--- src/rtl/uart_program_loader_pkg.sv ---
// Shared definitions for the UART program loader: frame constants, state
// encodings for the loader and its byte receiver, and the length check.
package uart_program_loader_pkg;

  // First byte of every program frame.
  localparam logic [7:0] SYNC_BYTE = 8'hA5;

  // Width of each frame field (SYNC, LEN, data, SUM).
  localparam int FIELD_W = 8;

  typedef enum logic [2:0] {
    IDLE,
    WAIT_SYNC,
    GET_LEN,
    GET_DATA,
    GET_SUM,
    RELEASE,
    RUN,
    ERROR
  } loader_state_t;

  typedef enum logic [1:0] {
    RX_IDLE,
    RX_START,
    RX_DATA,
    RX_STOP
  } rx_state_t;

  // A frame length is usable when it is non-zero and fits the RAM.
  function automatic logic len_in_range(input logic [FIELD_W-1:0] len,
                                        input int unsigned addr_w);
    return (len != '0) && (32'(len) <= (32'd1 << addr_w));
  endfunction

endpackage

--- src/rtl/uart_program_loader_rx.sv ---
// 8N1 byte receiver for the program loader: synchronises rx, finds the
// start bit, samples each bit mid-cell and flags good or bad stop bits.
// CLKS_PER_BIT must be at least 4 so the half-bit start check is meaningful.
module loader_uart_rx
  import uart_program_loader_pkg::*;
#(
  parameter int CLKS_PER_BIT = 16,
  parameter int DATA_W       = 8
) (
  input  logic              clk,
  input  logic              clr_n,
  input  logic              rx,
  output logic              byte_valid,
  output logic              frame_err,
  output logic [DATA_W-1:0] rx_data
);

  localparam int CNT_W = $clog2(CLKS_PER_BIT);
  localparam int IDX_W = $clog2(DATA_W);
  localparam logic [CNT_W-1:0] HALF_LAST = CNT_W'(CLKS_PER_BIT / 2 - 1);
  localparam logic [CNT_W-1:0] BIT_LAST  = CNT_W'(CLKS_PER_BIT - 1);
  localparam logic [IDX_W-1:0] IDX_LAST  = IDX_W'(DATA_W - 1);

  rx_state_t        state, state_next;
  logic             rx_meta, rx_sync, rx_prev;
  logic             fall;
  logic             bit_end;
  logic [CNT_W-1:0] cnt;
  logic [IDX_W-1:0] bit_idx;

  assign fall = rx_prev & ~rx_sync;

  // Two-flop synchroniser plus edge-detect flop, preset to the idle level.
  always_ff @(posedge clk or negedge clr_n) begin
    if (!clr_n) begin
      rx_meta <= 1'b1;
      rx_sync <= 1'b1;
      rx_prev <= 1'b1;
    end else begin
      rx_meta <= rx;
      rx_sync <= rx_meta;
      rx_prev <= rx_sync;
    end
  end

  // Receiver state register.
  always_ff @(posedge clk or negedge clr_n) begin
    if (!clr_n) state <= RX_IDLE;
    else        state <= state_next;
  end

  // Next state and the end-of-bit-cell strobe where rx_sync is sampled.
  always_comb begin
    state_next = state;
    bit_end    = 1'b0;
    unique case (state)
      RX_IDLE:  if (fall) state_next = RX_START;
      RX_START: if (cnt == HALF_LAST) begin
                  bit_end    = 1'b1;
                  state_next = rx_sync ? RX_IDLE : RX_DATA;
                end
      RX_DATA:  if (cnt == BIT_LAST) begin
                  bit_end = 1'b1;
                  if (bit_idx == IDX_LAST) state_next = RX_STOP;
                end
      RX_STOP:  if (cnt == BIT_LAST) begin
                  bit_end    = 1'b1;
                  state_next = RX_IDLE;
                end
      default:  state_next = RX_IDLE;
    endcase
  end

  // Baud counter, LSB-first shift register and the one-cycle result pulses.
  always_ff @(posedge clk or negedge clr_n) begin
    if (!clr_n) begin
      cnt        <= '0;
      bit_idx    <= '0;
      rx_data    <= '0;
      byte_valid <= 1'b0;
      frame_err  <= 1'b0;
    end else begin
      byte_valid <= 1'b0;
      frame_err  <= 1'b0;
      if (state == RX_IDLE || bit_end) cnt <= '0;
      else                             cnt <= cnt + 1'b1;
      if (state == RX_START && bit_end) bit_idx <= '0;
      if (state == RX_DATA && bit_end) begin
        rx_data <= {rx_sync, rx_data[DATA_W-1:1]};
        bit_idx <= bit_idx + 1'b1;
      end
      if (state == RX_STOP && bit_end) begin
        byte_valid <= rx_sync;
        frame_err  <= ~rx_sync;
      end
    end
  end

endmodule

--- src/rtl/uart_program_loader.sv ---
// Loads a framed program image (SYNC, LEN, data, SUM) from UART into the
// CPU RAM while holding the CPU, then clears and releases it on success.
module uart_program_loader
  import uart_program_loader_pkg::*;
#(
  parameter int CLK_FREQ = 12000000,
  parameter int BAUD     = 9600,
  parameter int ADDR_W   = 4,
  parameter int DATA_W   = 8
) (
  input  logic              clk,
  input  logic              clr_n,
  input  logic              rx,
  input  logic              prog_en,
  output logic              ram_we,
  output logic [ADDR_W-1:0] ram_addr,
  output logic [DATA_W-1:0] ram_wdata,
  output logic              cpu_hold,
  output logic              cpu_clr,
  output logic              done,
  output logic              err,
  output logic [ADDR_W:0]   byte_cnt
);

  localparam int CLKS_PER_BIT = CLK_FREQ / BAUD;
  localparam logic [ADDR_W:0] CNT_ONE = (ADDR_W + 1)'(1);

  loader_state_t     state, state_next;
  logic              byte_valid, frame_err;
  logic [DATA_W-1:0] rx_data;
  logic [DATA_W-1:0] sum;
  logic [ADDR_W:0]   len;
  logic [ADDR_W:0]   cnt_next;
  logic              set_err, clr_err, start_frame, write_data;

  loader_uart_rx #(
    .CLKS_PER_BIT (CLKS_PER_BIT),
    .DATA_W       (DATA_W)
  ) u_rx (
    .clk        (clk),
    .clr_n      (clr_n),
    .rx         (rx),
    .byte_valid (byte_valid),
    .frame_err  (frame_err),
    .rx_data    (rx_data)
  );

  assign cnt_next = byte_cnt + CNT_ONE;
  assign cpu_hold = (state != IDLE) && (state != RUN);
  assign cpu_clr  = (state == RELEASE);
  assign done     = (state == RELEASE);

  // Loader state register.
  always_ff @(posedge clk or negedge clr_n) begin
    if (!clr_n) state <= IDLE;
    else        state <= state_next;
  end

  // Frame parsing: next state plus strobes for the datapath below.
  always_comb begin
    state_next  = state;
    set_err     = 1'b0;
    clr_err     = 1'b0;
    start_frame = 1'b0;
    write_data  = 1'b0;
    unique case (state)
      IDLE: if (prog_en) state_next = WAIT_SYNC;
      WAIT_SYNC, ERROR: begin
        if (!prog_en) begin
          state_next = IDLE;
          set_err    = 1'b1;
        end else if (byte_valid && rx_data == SYNC_BYTE) begin
          state_next = GET_LEN;
          clr_err    = 1'b1;
        end
      end
      GET_LEN: begin
        if (!prog_en) begin
          state_next = IDLE;
          set_err    = 1'b1;
        end else if (frame_err) begin
          state_next = ERROR;
          set_err    = 1'b1;
        end else if (byte_valid) begin
          if (len_in_range(rx_data, ADDR_W)) begin
            state_next  = GET_DATA;
            start_frame = 1'b1;
          end else begin
            state_next = ERROR;
            set_err    = 1'b1;
          end
        end
      end
      GET_DATA: begin
        if (!prog_en) begin
          state_next = IDLE;
          set_err    = 1'b1;
        end else if (frame_err) begin
          state_next = ERROR;
          set_err    = 1'b1;
        end else if (byte_valid) begin
          write_data = 1'b1;
          if (cnt_next == len) state_next = GET_SUM;
        end
      end
      GET_SUM: begin
        if (!prog_en) begin
          state_next = IDLE;
          set_err    = 1'b1;
        end else if (frame_err) begin
          state_next = ERROR;
          set_err    = 1'b1;
        end else if (byte_valid) begin
          if (rx_data == sum) begin
            state_next = RELEASE;
          end else begin
            state_next = ERROR;
            set_err    = 1'b1;
          end
        end
      end
      RELEASE: begin
        if (!prog_en) begin
          state_next = IDLE;
          set_err    = 1'b1;
        end else begin
          state_next = RUN;
        end
      end
      RUN: if (!prog_en) state_next = IDLE;
      default: state_next = IDLE;
    endcase
  end

  // Error flag, frame counters, checksum and the registered RAM write port.
  always_ff @(posedge clk or negedge clr_n) begin
    if (!clr_n) begin
      err       <= 1'b0;
      len       <= '0;
      sum       <= '0;
      byte_cnt  <= '0;
      ram_we    <= 1'b0;
      ram_addr  <= '0;
      ram_wdata <= '0;
    end else begin
      ram_we <= 1'b0;
      if (set_err)      err <= 1'b1;
      else if (clr_err) err <= 1'b0;
      if (start_frame) begin
        len      <= rx_data[ADDR_W:0];
        sum      <= '0;
        byte_cnt <= '0;
      end
      if (write_data) begin
        ram_we    <= 1'b1;
        ram_addr  <= byte_cnt[ADDR_W-1:0];
        ram_wdata <= rx_data;
        byte_cnt  <= cnt_next;
        sum       <= sum + rx_data;
      end
    end
  end

endmodule

--- config.mk ---
export PLATFORM = ihp-sg13g2
export DESIGN_NAME = uart_program_loader
export DESIGN_NICKNAME = d
export VERILOG_FILES = /design/src/rtl/uart_program_loader_pkg.sv /design/src/rtl/uart_program_loader_rx.sv /design/src/rtl/uart_program_loader.sv
export SDC_FILE = /design/constraint.sdc
export NUM_CORES = 1
export LEC_CHECK = 0
export BUFFER_PORTS_ARGS = -buffer_cell sg13g2_buf_2
export CORE_MARGIN = 20
export CORE_UTILIZATION = 35
export DETAILED_ROUTE_END_ITERATION = 6
export HOLD_SLACK_MARGIN = 0.08
export SKIP_LAST_GASP = 1
export SYNTH_ARGS = -nofsm -noshare
export SYNTH_HDL_FRONTEND = slang
export SYNTH_SLANG_ARGS = --single-unit
--- constraint.sdc ---
create_clock -name clk -period 1.6 [get_ports clk]
set_input_delay 0.08 -clock clk [delete_from_list [all_inputs] [get_ports clk]]
set_output_delay 0.08 -clock clk [all_outputs]
set_load 0.02 [all_outputs]
* Word level (Yosys, flattened, before mapping)
Cells that the tools add are included.
Operators by class: add/subtract/negate cells 4, magnitude comparators 1, equality and inequality tests 29, muxes and demuxes 64, bitwise gates (word level) 2, reductions and logical operators 19
Operator list (number):
- 2-to-1 mux 3 bit | 18
- 2-to-1 mux 1 bit | 30
- one-hot mux 3 bit (7 select lines) | 1
- 2-to-1 mux 8 bit | 2
- == test 3 bit, second input constant | 5
- 2-to-1 mux 2 bit | 7
- inequality test 4 x 2 -> 1 bit, second input constant | 3
- adder 11 x 1 -> 11 bit, second input constant | 1
- == test 11 x 10 -> 1 bit, second input constant | 1
- == test 11 bit, second input constant | 1
- 2-to-1 mux 11 bit | 1
- 2-to-1 mux 5 bit | 2
- inequality test 2 x 1 -> 1 bit, second input constant | 5
- adder 8 bit | 1
- == test 8 bit | 1
- == test 8 bit, second input constant | 1
- <= comparator 8 x 5 -> 1 bit, second input constant | 1
- one-hot mux 2 bit (4 select lines) | 1
- nonzero test 8 bit | 1
- AND reduction 7 bit | 1
- == test 3 x 2 -> 1 bit, second input constant | 2
- logical AND 1 bit | 6
- inequality test 3 bit, second input constant | 2
- nonzero test 2 bit | 3
- other kinds (19) | 22
Word-level totals: register bits 64, bits of input ports 4, logic and storage cells 136

* Depth between registers and ports, before layout
Gate-level depths: netlist of run 1.
depth after elaboration 9, depth in mapped cells 9

* Modules after synthesis
A second synthesis of run 1 with hierarchy kept.
Unflattened totals: cell total of the unflattened synthesis 361, area, all modules 6313.9 um^2
By module, submodules not included:
- uart_program_loader | times used 1, cells an instance 246, area an instance 3949.8 um^2
- loader_uart_rx | times used 1, cells an instance 115, area an instance 2364.2 um^2

* Least setup slack after synthesis of run 1
No wires, ideal clock.
path kind register -> register, start point register byte_cnt[0], end point register state[0], arrival 1.185 ns, path slack 0.298 ns, stages on the path, launching flop included 9, cell sequence dfrbpq_1 > buf_2 > nand3_1 > and3_1 > o21ai_1 > a22oi_1 > o21ai_1 > a21o_1 > a21o_1
Between the ends: longest elaborated chain between the ends 4
RTL lines:
- start, declared | line uart_program_loader.sv:22 | output logic [ADDR_W:0] byte_cnt
- start signal, assigned | line uart_program_loader.sv:158 | byte_cnt <= cnt_next;
- adder 5 x 1 -> 5 bit | line uart_program_loader.sv:48 | assign cnt_next = byte_cnt + CNT_ONE;
- == test 5 bit | line uart_program_loader.sv:103 | if (cnt_next == len) state_next = GET_SUM;
- inequality test 4 x 3 -> 1 bit (no source line)
- AND reduction 7 bit (no source line)
- end signal, assigned | line uart_program_loader.sv:56 | else state <= state_next;
- end, declared | line uart_program_loader.sv:28 | loader_state_t state, state_next;
No other way between the ends. A chain may end at the register's enable or synchronous reset.

* Worst setup path in the final report of run 1
start point register u_rx.rx_data[1], end point register sum[6]
Between the ends: longest elaborated chain between the ends 8, elaborated cells on any way between the ends 11
RTL lines:
- start, declared | line uart_program_loader_rx.sv:15 | output logic [DATA_W-1:0] rx_data
- start signal, assigned | line uart_program_loader_rx.sv:89 | rx_data <= {rx_sync, rx_data[DATA_W-1:1]};
- <= comparator 8 x 5 -> 1 bit or nonzero test 8 bit (tied branches) | line uart_program_loader_pkg.sv:32 | return (len != '0) && (32'(len) <= (32'd1 << addr_w));
- logical AND 1 bit | line uart_program_loader_pkg.sv:32
- 2-to-1 mux 1 bit | line uart_program_loader.sv:85 | if (len_in_range(rx_data, ADDR_W)) begin
- 2-to-1 mux 1 bit | line uart_program_loader.sv:84 | end else if (byte_valid) begin
- 2-to-1 mux 1 bit | line uart_program_loader.sv:81 | end else if (frame_err) begin
- 2-to-1 mux 1 bit | line uart_program_loader.sv:78 | if (!prog_en) begin
- 2-to-1 mux 1 bit | line uart_program_loader.sv:66 | unique case (state)
- nonzero test 2 bit (no source line)
- end signal, assigned | line uart_program_loader.sv:159 | sum <= sum + rx_data;
- end, declared | line uart_program_loader.sv:31 | logic [DATA_W-1:0] sum;
Parallel ways exist; a longest one is shown, timed or not.

==> impl_metrics.ini, run 1 <==
[synthesis]
synth-warning-count = 1
ys.flop_type = dfrbpq_1
synth.yosys.seq_area_share_pct = 50.9
synth.area.top_cells = dfrbpq_1 (51%), o21ai_1 (5.3%), mux2_1 (4.4%)
yosysMostFrequentCell = dfrbpq_1
synth.distinct_cells = 33
fraction_of_post_synthesis_cell_area_in_the_top_cell_type_by_area_pct = 50.9
yosys.area_share.xor_xnor_pct = 5.89
synthDominantAreaCellType = dfrbpq_1
synth_area_per_cell_sq_um = 17.0
combinational_family_with_the_most_area_after_synthesis = simple AND/OR/NAND/NOR gates
synthCells = 362
synth-simple-area-share_pct = 20.8
synth.mux.area_fraction_pct = 5.39
syn_nets = 366
complex_gate_fraction_of_the_synthesized_area_pct = 12.1
synth_top_cells_by_count = dfrbpq_1 (64), o21ai_1 (36), nand2_1 (33), nor2_1 (28), a21oi_1 (21)
ys_seq_elements = 64
post_synth_instance_area_sq_um = 6170

[timing]
final_hold_viols = 0
fmaxAchievable_ghz = 0.656
report.final.setup_viol = 0
drv_slew = 0
relSlewSlack_pct = 89.1
fin_worst_skew_ns = 0.00506
worst_pin_slew_ns = 0.272
grt_setup_unrepaired = no
drv_fanout = 1
final_critical_period_ns = 1.52
fin_crit_sh_pct = 95.3
timing.setup.tns_ns = 0

[clocking]
number_of_cts_inserted_buffers = 17
clkSlewWorstSetupHoldPaths_ns = 0.03
cts-root-buf = buf_4
cts_htree_levels = 4
ctsLongestPathBuffers = 2
tritoncts = built
worstSkewPairLatency_ns = 0.33
tritoncts_num_sinks = 64
post_cts_setup_buffers = 0

[layout]
share_of_cells_above_drive_strength_1_pct = 12.6
synthToLayoutAreaGrowth_pct = 12.5
antenna-diode-count = 0
nNetsFinal = 435
multiInputGateArea_sq_um = 2730
ff_latch_area_sq_um = 3140
nFillCells = 1045

[floorplanning]
initial_core_util_pct = 36.2
chipHeight_um = 173
area_enclosed_by_the_die_boundary_sq_um = 29800
die_w_um = 173
core.rowCount = 34
coreArea_sq_um = 17000
nWellTaps = 0
pin_count = 26

[pwr]
p_int_mw = 3.23
pwr-share-seq_pct = 59.0
power_mw = 3.97
comb_power_share_pct = 10.9
total_switching_power_uw = 744
irDropWorstVdd_uv = 6190
clkPwrFrac_pct = 30.1
switching_share_pct = 18.7
static_leakage_nw = 665
power.density_nw_per_um2 = 573

[placement]
dp_hpwl_um = 7810
port_buffers = 25
place.gp.congestion = 0.472

[critical_path]
worst-path-max-fanout = 6
timing.critical_path.required_ns = 1.80
arrival_ns = 1.73
criticalPathCategory = reg2reg
worstSetupStartpointType = flip-flop
worst_setup_path_end_kind = flip-flop
reg2reg_from = u_rx.rx_data[1]
critical_path.startpoint = u_rx.rx_data[1]

[routing]
drcViolationCount = 0
detailedRoute.firstIterationViolations = 163
dr.pass1.iters = 4
route.detailed.vias_per_inst = 6.26
detail-route-antenna-nets = 0
wire_per_inst_um = 23.9
dr_wl_metal4_um = 197
drt-total-wl_um = 10300
route.top_layer_used = Metal4
route.layer.metal2.wl_um = 5480
routed-via-count = 2687
metal3RoutedLength_um = 4580

[global_route]
antenna_found_initial = 0
grt_use_total_pct = 4.81
wire_length_of_the_first_global_routing_pass_um = 16300
first_global_vias = 2662
gr-total-overflow = 0
grt_start_max_net_pins = 17

[job]
max_cap_violations = 0

[status]
outcome = complete, but fails checks
failing_checks = max-fanout violations

[min_path]
holdCritStartpoint = u_rx.rx_meta
hold_class = reg2reg
## layer usage
metal | vias up | track usage [%]
Metal1 | 1442 | -
Metal2 | 1206 | 12.0
Metal3 | 39 | 7.68
Metal4 | 0 | 0.0618
Metal5 | - | 0
## placed cells by master (no fill, tap or decap), drive strengths merged, types with 7 or more instances in the layout
cell	Yosys	final
mux2	18	18
dfrbpq	64	64
nand2b	9	9
a21o	9	9
nand3	12	12
nor2	28	28
a21oi	22	22
xor2	11	11
nor4	7	7
or2	7	7
nand4	8	8
and2	7	7
inv	17	17
o21ai	36	36
nor3	13	13
xnor2	14	14
nand2	33	33
buf	20	84
## timing repair
| action | in CTS | in global routing |
|---|---|---|
| setup endpoints to repair | 0 | 2 |
| resized for setup | 0 | 1 |
| endpoints found under the hold margin | 5 | 0 |
| hold buffers | 3 | 0 |
## per-stage QoR
stage	utilization [%]	cell area, sq um	setup WS (ns)	instances	hold slack (ns)
2_1_floorplan	-	6170	0.298	362	0.131
3_3_place_gp	38.1	6490	0.209	409	0.185
3_5_place_dp	38.1	6490	0.136	409	0.195
4_1_cts	40.7	6930	0.121	429	0.203
5_1_grt	40.8	6940	0.000778	429	0.204
6_report	40.8	6940	0.0755	429	0.202
## sequential cells by signal (all words and copies together), names as in the netlist, 2 cells and up
signal and flops:
ram_wdata 8, u_rx.cnt 11, sum 8, u_rx.rx_data 8, byte_cnt 5, state 3, ram_addr 4, u_rx.bit_idx 3
u_rx.state 2, len 5
## layout make-up
cell class / count / area share, %
Clock buffer: 17 / 5.65
Inverter: 17 / 1.36
Multi-Input combinational cell: 261 / 39.3
Sequential cell: 64 / 45.2
Timing Repair Buffer: 70 / 8.47
## kinds of logic after synthesis
| kind of cell | after synthesis |
|---|---|
| buffers and inverters | 37 |
| AOI/OAI and AO/OA | 75 |
| and+or+nand+nor | 143 |
| muxes | 18 |
| DFF | 64 |
| xor gates and xnor gates | 25 |
## power groups by stage
stage	registers (mW)	logic [mW]	clock network (mW)
floorplan	2.35	0.321	0
global placement	2.37	0.422	0
detailed placement	2.37	0.427	0
CTS	2.35	0.433	1.22
global route	2.35	0.485	1.29
finish	2.35	0.433	1.20
## path summary, 6_finish.rpt
kind	to	depth (start not counted)	slack [ns]
setup / recovery	sum[6]	8	0.08
hold / removal	u_rx.rx_sync	0	0.20
setup reg to reg	sum[6]	8	0.08
hold reg to reg	u_rx.rx_sync	0	0.20
max in group asynchronous	ram_wdata[4]	4	0.78
min in group asynchronous	u_rx.cnt[4]	2	0.33
## critical path, cell delays in order (launching register included)
cell      delay (ns)
dfrbpq_1        0.23
buf_1           0.13
nor2_1          0.10
o21ai_1         0.10
a221oi_1        0.25
a21oi_2         0.12
o21ai_1         0.23
nand4_1         0.17
nand4_1         0.08
(Power assumes the default switching activity.)
==> inputs of run 2 (changes only) <==
- clock period: 1.6 -> 1.3 ns (I/O delays scaled with it)
==> run 2 against run 1 <==
Compared with the run above:
- the flow finishes with violations (max-fanout violations, negative setup slack)
- sequential cell count did not move
- via count rose by 8.0%
- clock-buffer cell count did not move
- worst hold slack got worse by 0.0098 ns
- power rose by 26%
- worst setup slack got worse by 0.17 ns
- utilization rose by 3.5 points
- critical path depth fell by 1
- fmax rose by 9.6%
- critical path type unchanged
- largest cell class unchanged
- largest power group unchanged
- highest routed layer unchanged
==> impl_metrics.ini, run 2 (synthesized netlist as in run 1, its figures left out) <==
[clocking]
tritoncts = built
number_of_cts_inserted_buffers = 17
ctsLongestPathBuffers = 2
clkSlewWorstSetupHoldPaths_ns = 0.03
tritoncts_num_sinks = 64
cts_htree_levels = 4
worstSkewPairLatency_ns = 0.33
cts-root-buf = buf_4

[critical_path]
worst_setup_path_end_kind = flip-flop
arrival_ns = 1.61
timing.critical_path.required_ns = 1.52
worstSetupStartpointType = flip-flop
worst-path-max-fanout = 6
criticalPathCategory = reg2reg

[floorplanning]
chipHeight_um = 173
nWellTaps = 0
core.rowCount = 34
pin_count = 26
area_enclosed_by_the_die_boundary_sq_um = 29800
die_w_um = 173
coreArea_sq_um = 17000
initial_core_util_pct = 36.2

[global_route]
grt_busiest_layer = Metal2
grt_use_total_pct = 5.18
wire_length_of_the_first_global_routing_pass_um = 17400
metal4_global_route_usage_pct = 0
antenna_found_initial = 0
gr-usage-metal2_pct = 13.8
grt_start_max_net_pins = 17
grt.metal3_usage_pct = 7.62
first_global_vias = 2791
gr-total-overflow = 0

[timing]
final_critical_period_ns = 1.39
setup_slack_ns = -0.0910
relSlewSlack_pct = 89.4
fin_crit_sh_pct = 107
drv_fanout = 1
worst_pin_slew_ns = 0.267
fin_worst_skew_ns = 0.00419
drv_slew = 0
final_hold_viols = 0
report.final.setup_viol = 13
timing.setup.tns_ns = -0.578
grt_setup_unrepaired = yes
fmaxAchievable_ghz = 0.719

[layout]
nNetsFinal = 479
final_cell_mix = buf_1 (58), dfrbpq_1 (56), buf_2 (40)
max_flop_register = u_rx.cnt
share_of_cells_above_drive_strength_1_pct = 20.7
largest_reg_flops = 11
ff_latch_area_sq_um = 3150
layout.cells.most_common = buf_1
multiInputGateArea_sq_um = 2810
antenna-diode-count = 0
synthToLayoutAreaGrowth_pct = 22.1
nFillCells = 1036

[pwr]
irDropWorstVdd_uv = 10500
power.density_nw_per_um2 = 665
static_leakage_nw = 633

[min_path]
hold_class = reg2reg

[status]
failing_checks = max-fanout violations, negative setup slack
outcome = complete, but fails checks

[routing]
wire_per_inst_um = 23.7
dr.pass1.iters = 4
detail-route-antenna-nets = 0
drcViolationCount = 0
routed-via-count = 2903
detailedRoute.firstIterationViolations = 161
route.detailed.vias_per_inst = 6.14
drt-total-wl_um = 11200

[placement]
place.gp.congestion = 0.471
dp_hpwl_um = 8300
port_buffers = 25
place_ws_ns = -0.0220

[job]
max_cap_violations = 0
==> run 2: changes by cell type in the layout (fill, tap and decap cells not counted), moves of 6 or more <==
cell / delta
buf_2: +11
buf_8: +7
buf_1: +20
dfrbpq_1: -8
buf_4: +6
dfrbpq_2: +8
==> run 2: critical path: stages, from the launching register on <==
cell	delay, ns
dfrbpq_2	0.19
nand2b_1	0.11
nor4_2	0.21
and4_1	0.23
nand3b_1	0.17
buf_2	0.14
buf_8	0.09
mux2_2	0.14
==> run 2: area by class of cell <==
class                           instances  share of cell area, %
Sequential cell                        64                   41.8
Inverter                               17                   1.25
Clock buffer                           17                   5.20
Multi-Input combinational cell        261                   37.3
Timing Repair Buffer                  114                   14.4
==> run 2: where the power goes <==
part / switching, mW / total [mW] / internal, mW
sequential: 0.0554 / 2.87 / 2.82
combinational: 0.365 / 0.671 / 0.306
clock: 0.537 / 1.46 / 0.926
total: 0.957 / 5.01 / 4.05
==> run 2: repair_timing <==
action                                  CTS  global route
setup buffers                             2             9
pin swaps                                 5            27
endpoints found under the hold margin    16             0
hold buffers                              3             0
endpoints found under the setup margin   12            54
gates resized for setup                   6            35
==> run 2: metrics by stage <==
stage	area, sq um	utilization (%)	power, mW	cells	hold WS [ns]
detailed placement	6810	40.0	3.51	443	0.180
global route	7530	44.2	5.19	473	0.174
finish	7530	44.2	5.01	473	0.193
global placement	6810	40.0	3.50	443	0.177
floorplan	6170	-	3.29	362	0.116
CTS	7320	43.0	5.00	465	0.190
==> run 2: worst paths after layout <==
kind	end	start	slack (ns)	cells past startpoint
hold / removal	u_rx.rx_sync	u_rx.rx_meta	0.19	0
hold reg to reg	u_rx.rx_sync	u_rx.rx_meta	0.19	0
setup / recovery	u_rx.rx_data[1]	u_rx.cnt[8]	-0.09	7
min in group asynchronous	u_rx.rx_meta	clr_n	0.31	2
max in group asynchronous	ram_addr[0]	clr_n	0.53	4
setup reg to reg	u_rx.rx_data[1]	u_rx.cnt[8]	-0.09	7
==> run 2: layer usage <==
layer	wire (um)	share of wire [%]
Metal2	6350	57
Metal3	4510	40
Metal4	330	2.9
Metal5	0	0
==> inputs of run 3 (changes only) <==
- HOLD_SLACK_MARGIN: 0.08 -> 0.05
- clock period: 1.3 -> 1.37 ns (I/O delays scaled with it)
==> run 3 against run 2 <==
Compared with the run above:
- combinational power down 8.5%
- sequential cell count stayed put
- worst setup slack improved by 0.12 ns
- largest cell class unchanged
- largest power group unchanged
- sequential share of layout area increased by 0.72 points
- critical path depth increased by 3
- critical path type unchanged
- worst hold slack gained 0.0050 ns
- the flow finishes with violations (max-fanout violations)
- register-to-register slack better by 0.12 ns
- fmax grew 3.9%
==> impl_metrics.ini, run 3 (synthesized netlist as in run 1, its figures left out) <==
[pwr]
comb_power_share_pct = 13.0
total_switching_power_uw = 884
power.density_nw_per_um2 = 637
clkPwrFrac_pct = 29.2
static_leakage_nw = 639
switching_share_pct = 18.7
power_mw = 4.72
pwr-share-seq_pct = 57.8
irDropWorstVdd_uv = 6960
p_int_mw = 3.83

[global_route]
grt_use_total_pct = 4.98
wire_length_of_the_first_global_routing_pass_um = 16900
grt_start_max_net_pins = 17
first_global_vias = 2825
antenna_found_initial = 0
gr-total-overflow = 0

[timing]
grt_setup_unrepaired = yes
fin_worst_skew_ns = 0.00404
setup_slack_ns = 0.0307
fin_crit_sh_pct = 97.8
final_hold_viols = 0
drv_fanout = 1
relSlewSlack_pct = 90.3
fmaxAchievable_ghz = 0.747
worst_pin_slew_ns = 0.244
report.final.setup_viol = 0
hold_slack_ns = 0.198
drv_slew = 0
final_critical_period_ns = 1.34

[status]
failing_checks = max-fanout violations
outcome = complete, but fails checks

[job]
max_cap_violations = 0

[floorplanning]
core.rowCount = 34
pin_count = 26
coreArea_sq_um = 17000
area_enclosed_by_the_die_boundary_sq_um = 29800
chipHeight_um = 173
nWellTaps = 0
initial_core_util_pct = 36.2
die_w_um = 173

[routing]
dr.pass1.iters = 4
detail-route-antenna-nets = 0
drcViolationCount = 0
drt-total-wl_um = 10700
wire_per_inst_um = 22.6
detailedRoute.firstIterationViolations = 147
route.detailed.vias_per_inst = 6.16
routed-via-count = 2913

[critical_path]
worst-path-max-fanout = 6
worstSetupStartpointType = flip-flop
worst_path_largest_cell_delay_ns = 0.21
arrival_ns = 1.55
worst-path-buf-inv = 4
crit_chain = buf_1, buf_1, xor2_1, nor4_2, nand4_1, buf_2, nand2_1, nand2_1, a221oi_1, inv_1
criticalPathCategory = reg2reg
cpLargestDelayFamily = simple AND/OR/NAND/NOR gates
timing.critical_path.required_ns = 1.58
worst_setup_path_end_kind = flip-flop
critical-path-slowest-cell = dfrbpq_2

[layout]
synthToLayoutAreaGrowth_pct = 20.1
nNetsFinal = 479
max_flop_register = u_rx.cnt
finalNonFillerCells = 473
largest_reg_flops = 11
antenna-diode-count = 0
fin_util_pct = 43.5
share_of_cells_above_drive_strength_1_pct = 18.2
layout.cells.most_common = buf_1
final_cell_mix = buf_1 (68), dfrbpq_1 (56), buf_2 (39)
nFillCells = 1035

[clocking]
ctsLongestPathBuffers = 2
worstSkewPairLatency_ns = 0.33
cts_htree_levels = 4
clkSlewWorstSetupHoldPaths_ns = 0.03
tritoncts_num_sinks = 64
tritoncts = built
number_of_cts_inserted_buffers = 17
cts-root-buf = buf_4

[placement]
port_buffers = 25
placed_insts = 431
dp_hpwl_um = 7990
place.gp.congestion = 0.471
place_ws_ns = -0.00648

[min_path]
hold_class = reg2reg
run 3: area by class of cell:
type	instances	area (sq um)	area share (%)
sequential	64	3150	42.5
inverter	17	94.3	1.27
multi-input combinational	261	2800	37.9
clock buffer	17	392	5.29
timing repair buffer	114	963	13.0
run 3: through the flow:
step	TNS [ns]	area, sq um
after floorplan	0	6170
after detailed placement	-0.00648	6680
after global placement	0	6680
after CTS	-0.00808	7170
after global routing	-0.103	7400
final	0	7400
run 3: routing by layer:
| layer | routed length (um) | GRT usage, % |
|---|---|---|
| Metal5 | 0 | 0 |
| Metal4 | 311 | 0 |
| Metal3 | 4720 | 8.14 |
| Metal2 | 5680 | 12.2 |
run 3: worst paths after layout:
check                                startpoint            to  slack (ns)  depth (start not counted)
worst min-delay path               u_rx.rx_meta  u_rx.rx_sync        0.20                          0
worst min register to register     u_rx.rx_meta  u_rx.rx_sync        0.20                          0
worst max register to register  u_rx.rx_data[2]           err        0.03                         10
min in group asynchronous                 clr_n   u_rx.cnt[3]        0.33                          2
max in group asynchronous                 clr_n  ram_wdata[4]        0.59                          4
worst max-delay path            u_rx.rx_data[2]           err        0.03                         10
run 3: repair_timing:
item                                   4_1_cts  5_1_grt
endpoints found under the hold margin        6        0
setup endpoints to repair                    7       35
gates resized for setup                      2       23
hold buffers                                 3        0
setup buffers                                4       19
pin swaps                                    2       23
run 3: power by group through the flow:
stage,sequential [mW],combinational [mW],clock [mW]
floorplan,2.75,0.375,0
global placement,2.74,0.562,0
detailed placement,2.74,0.576,0
CTS,2.72,0.583,1.40
global route,2.73,0.693,1.48
finish,2.73,0.614,1.38
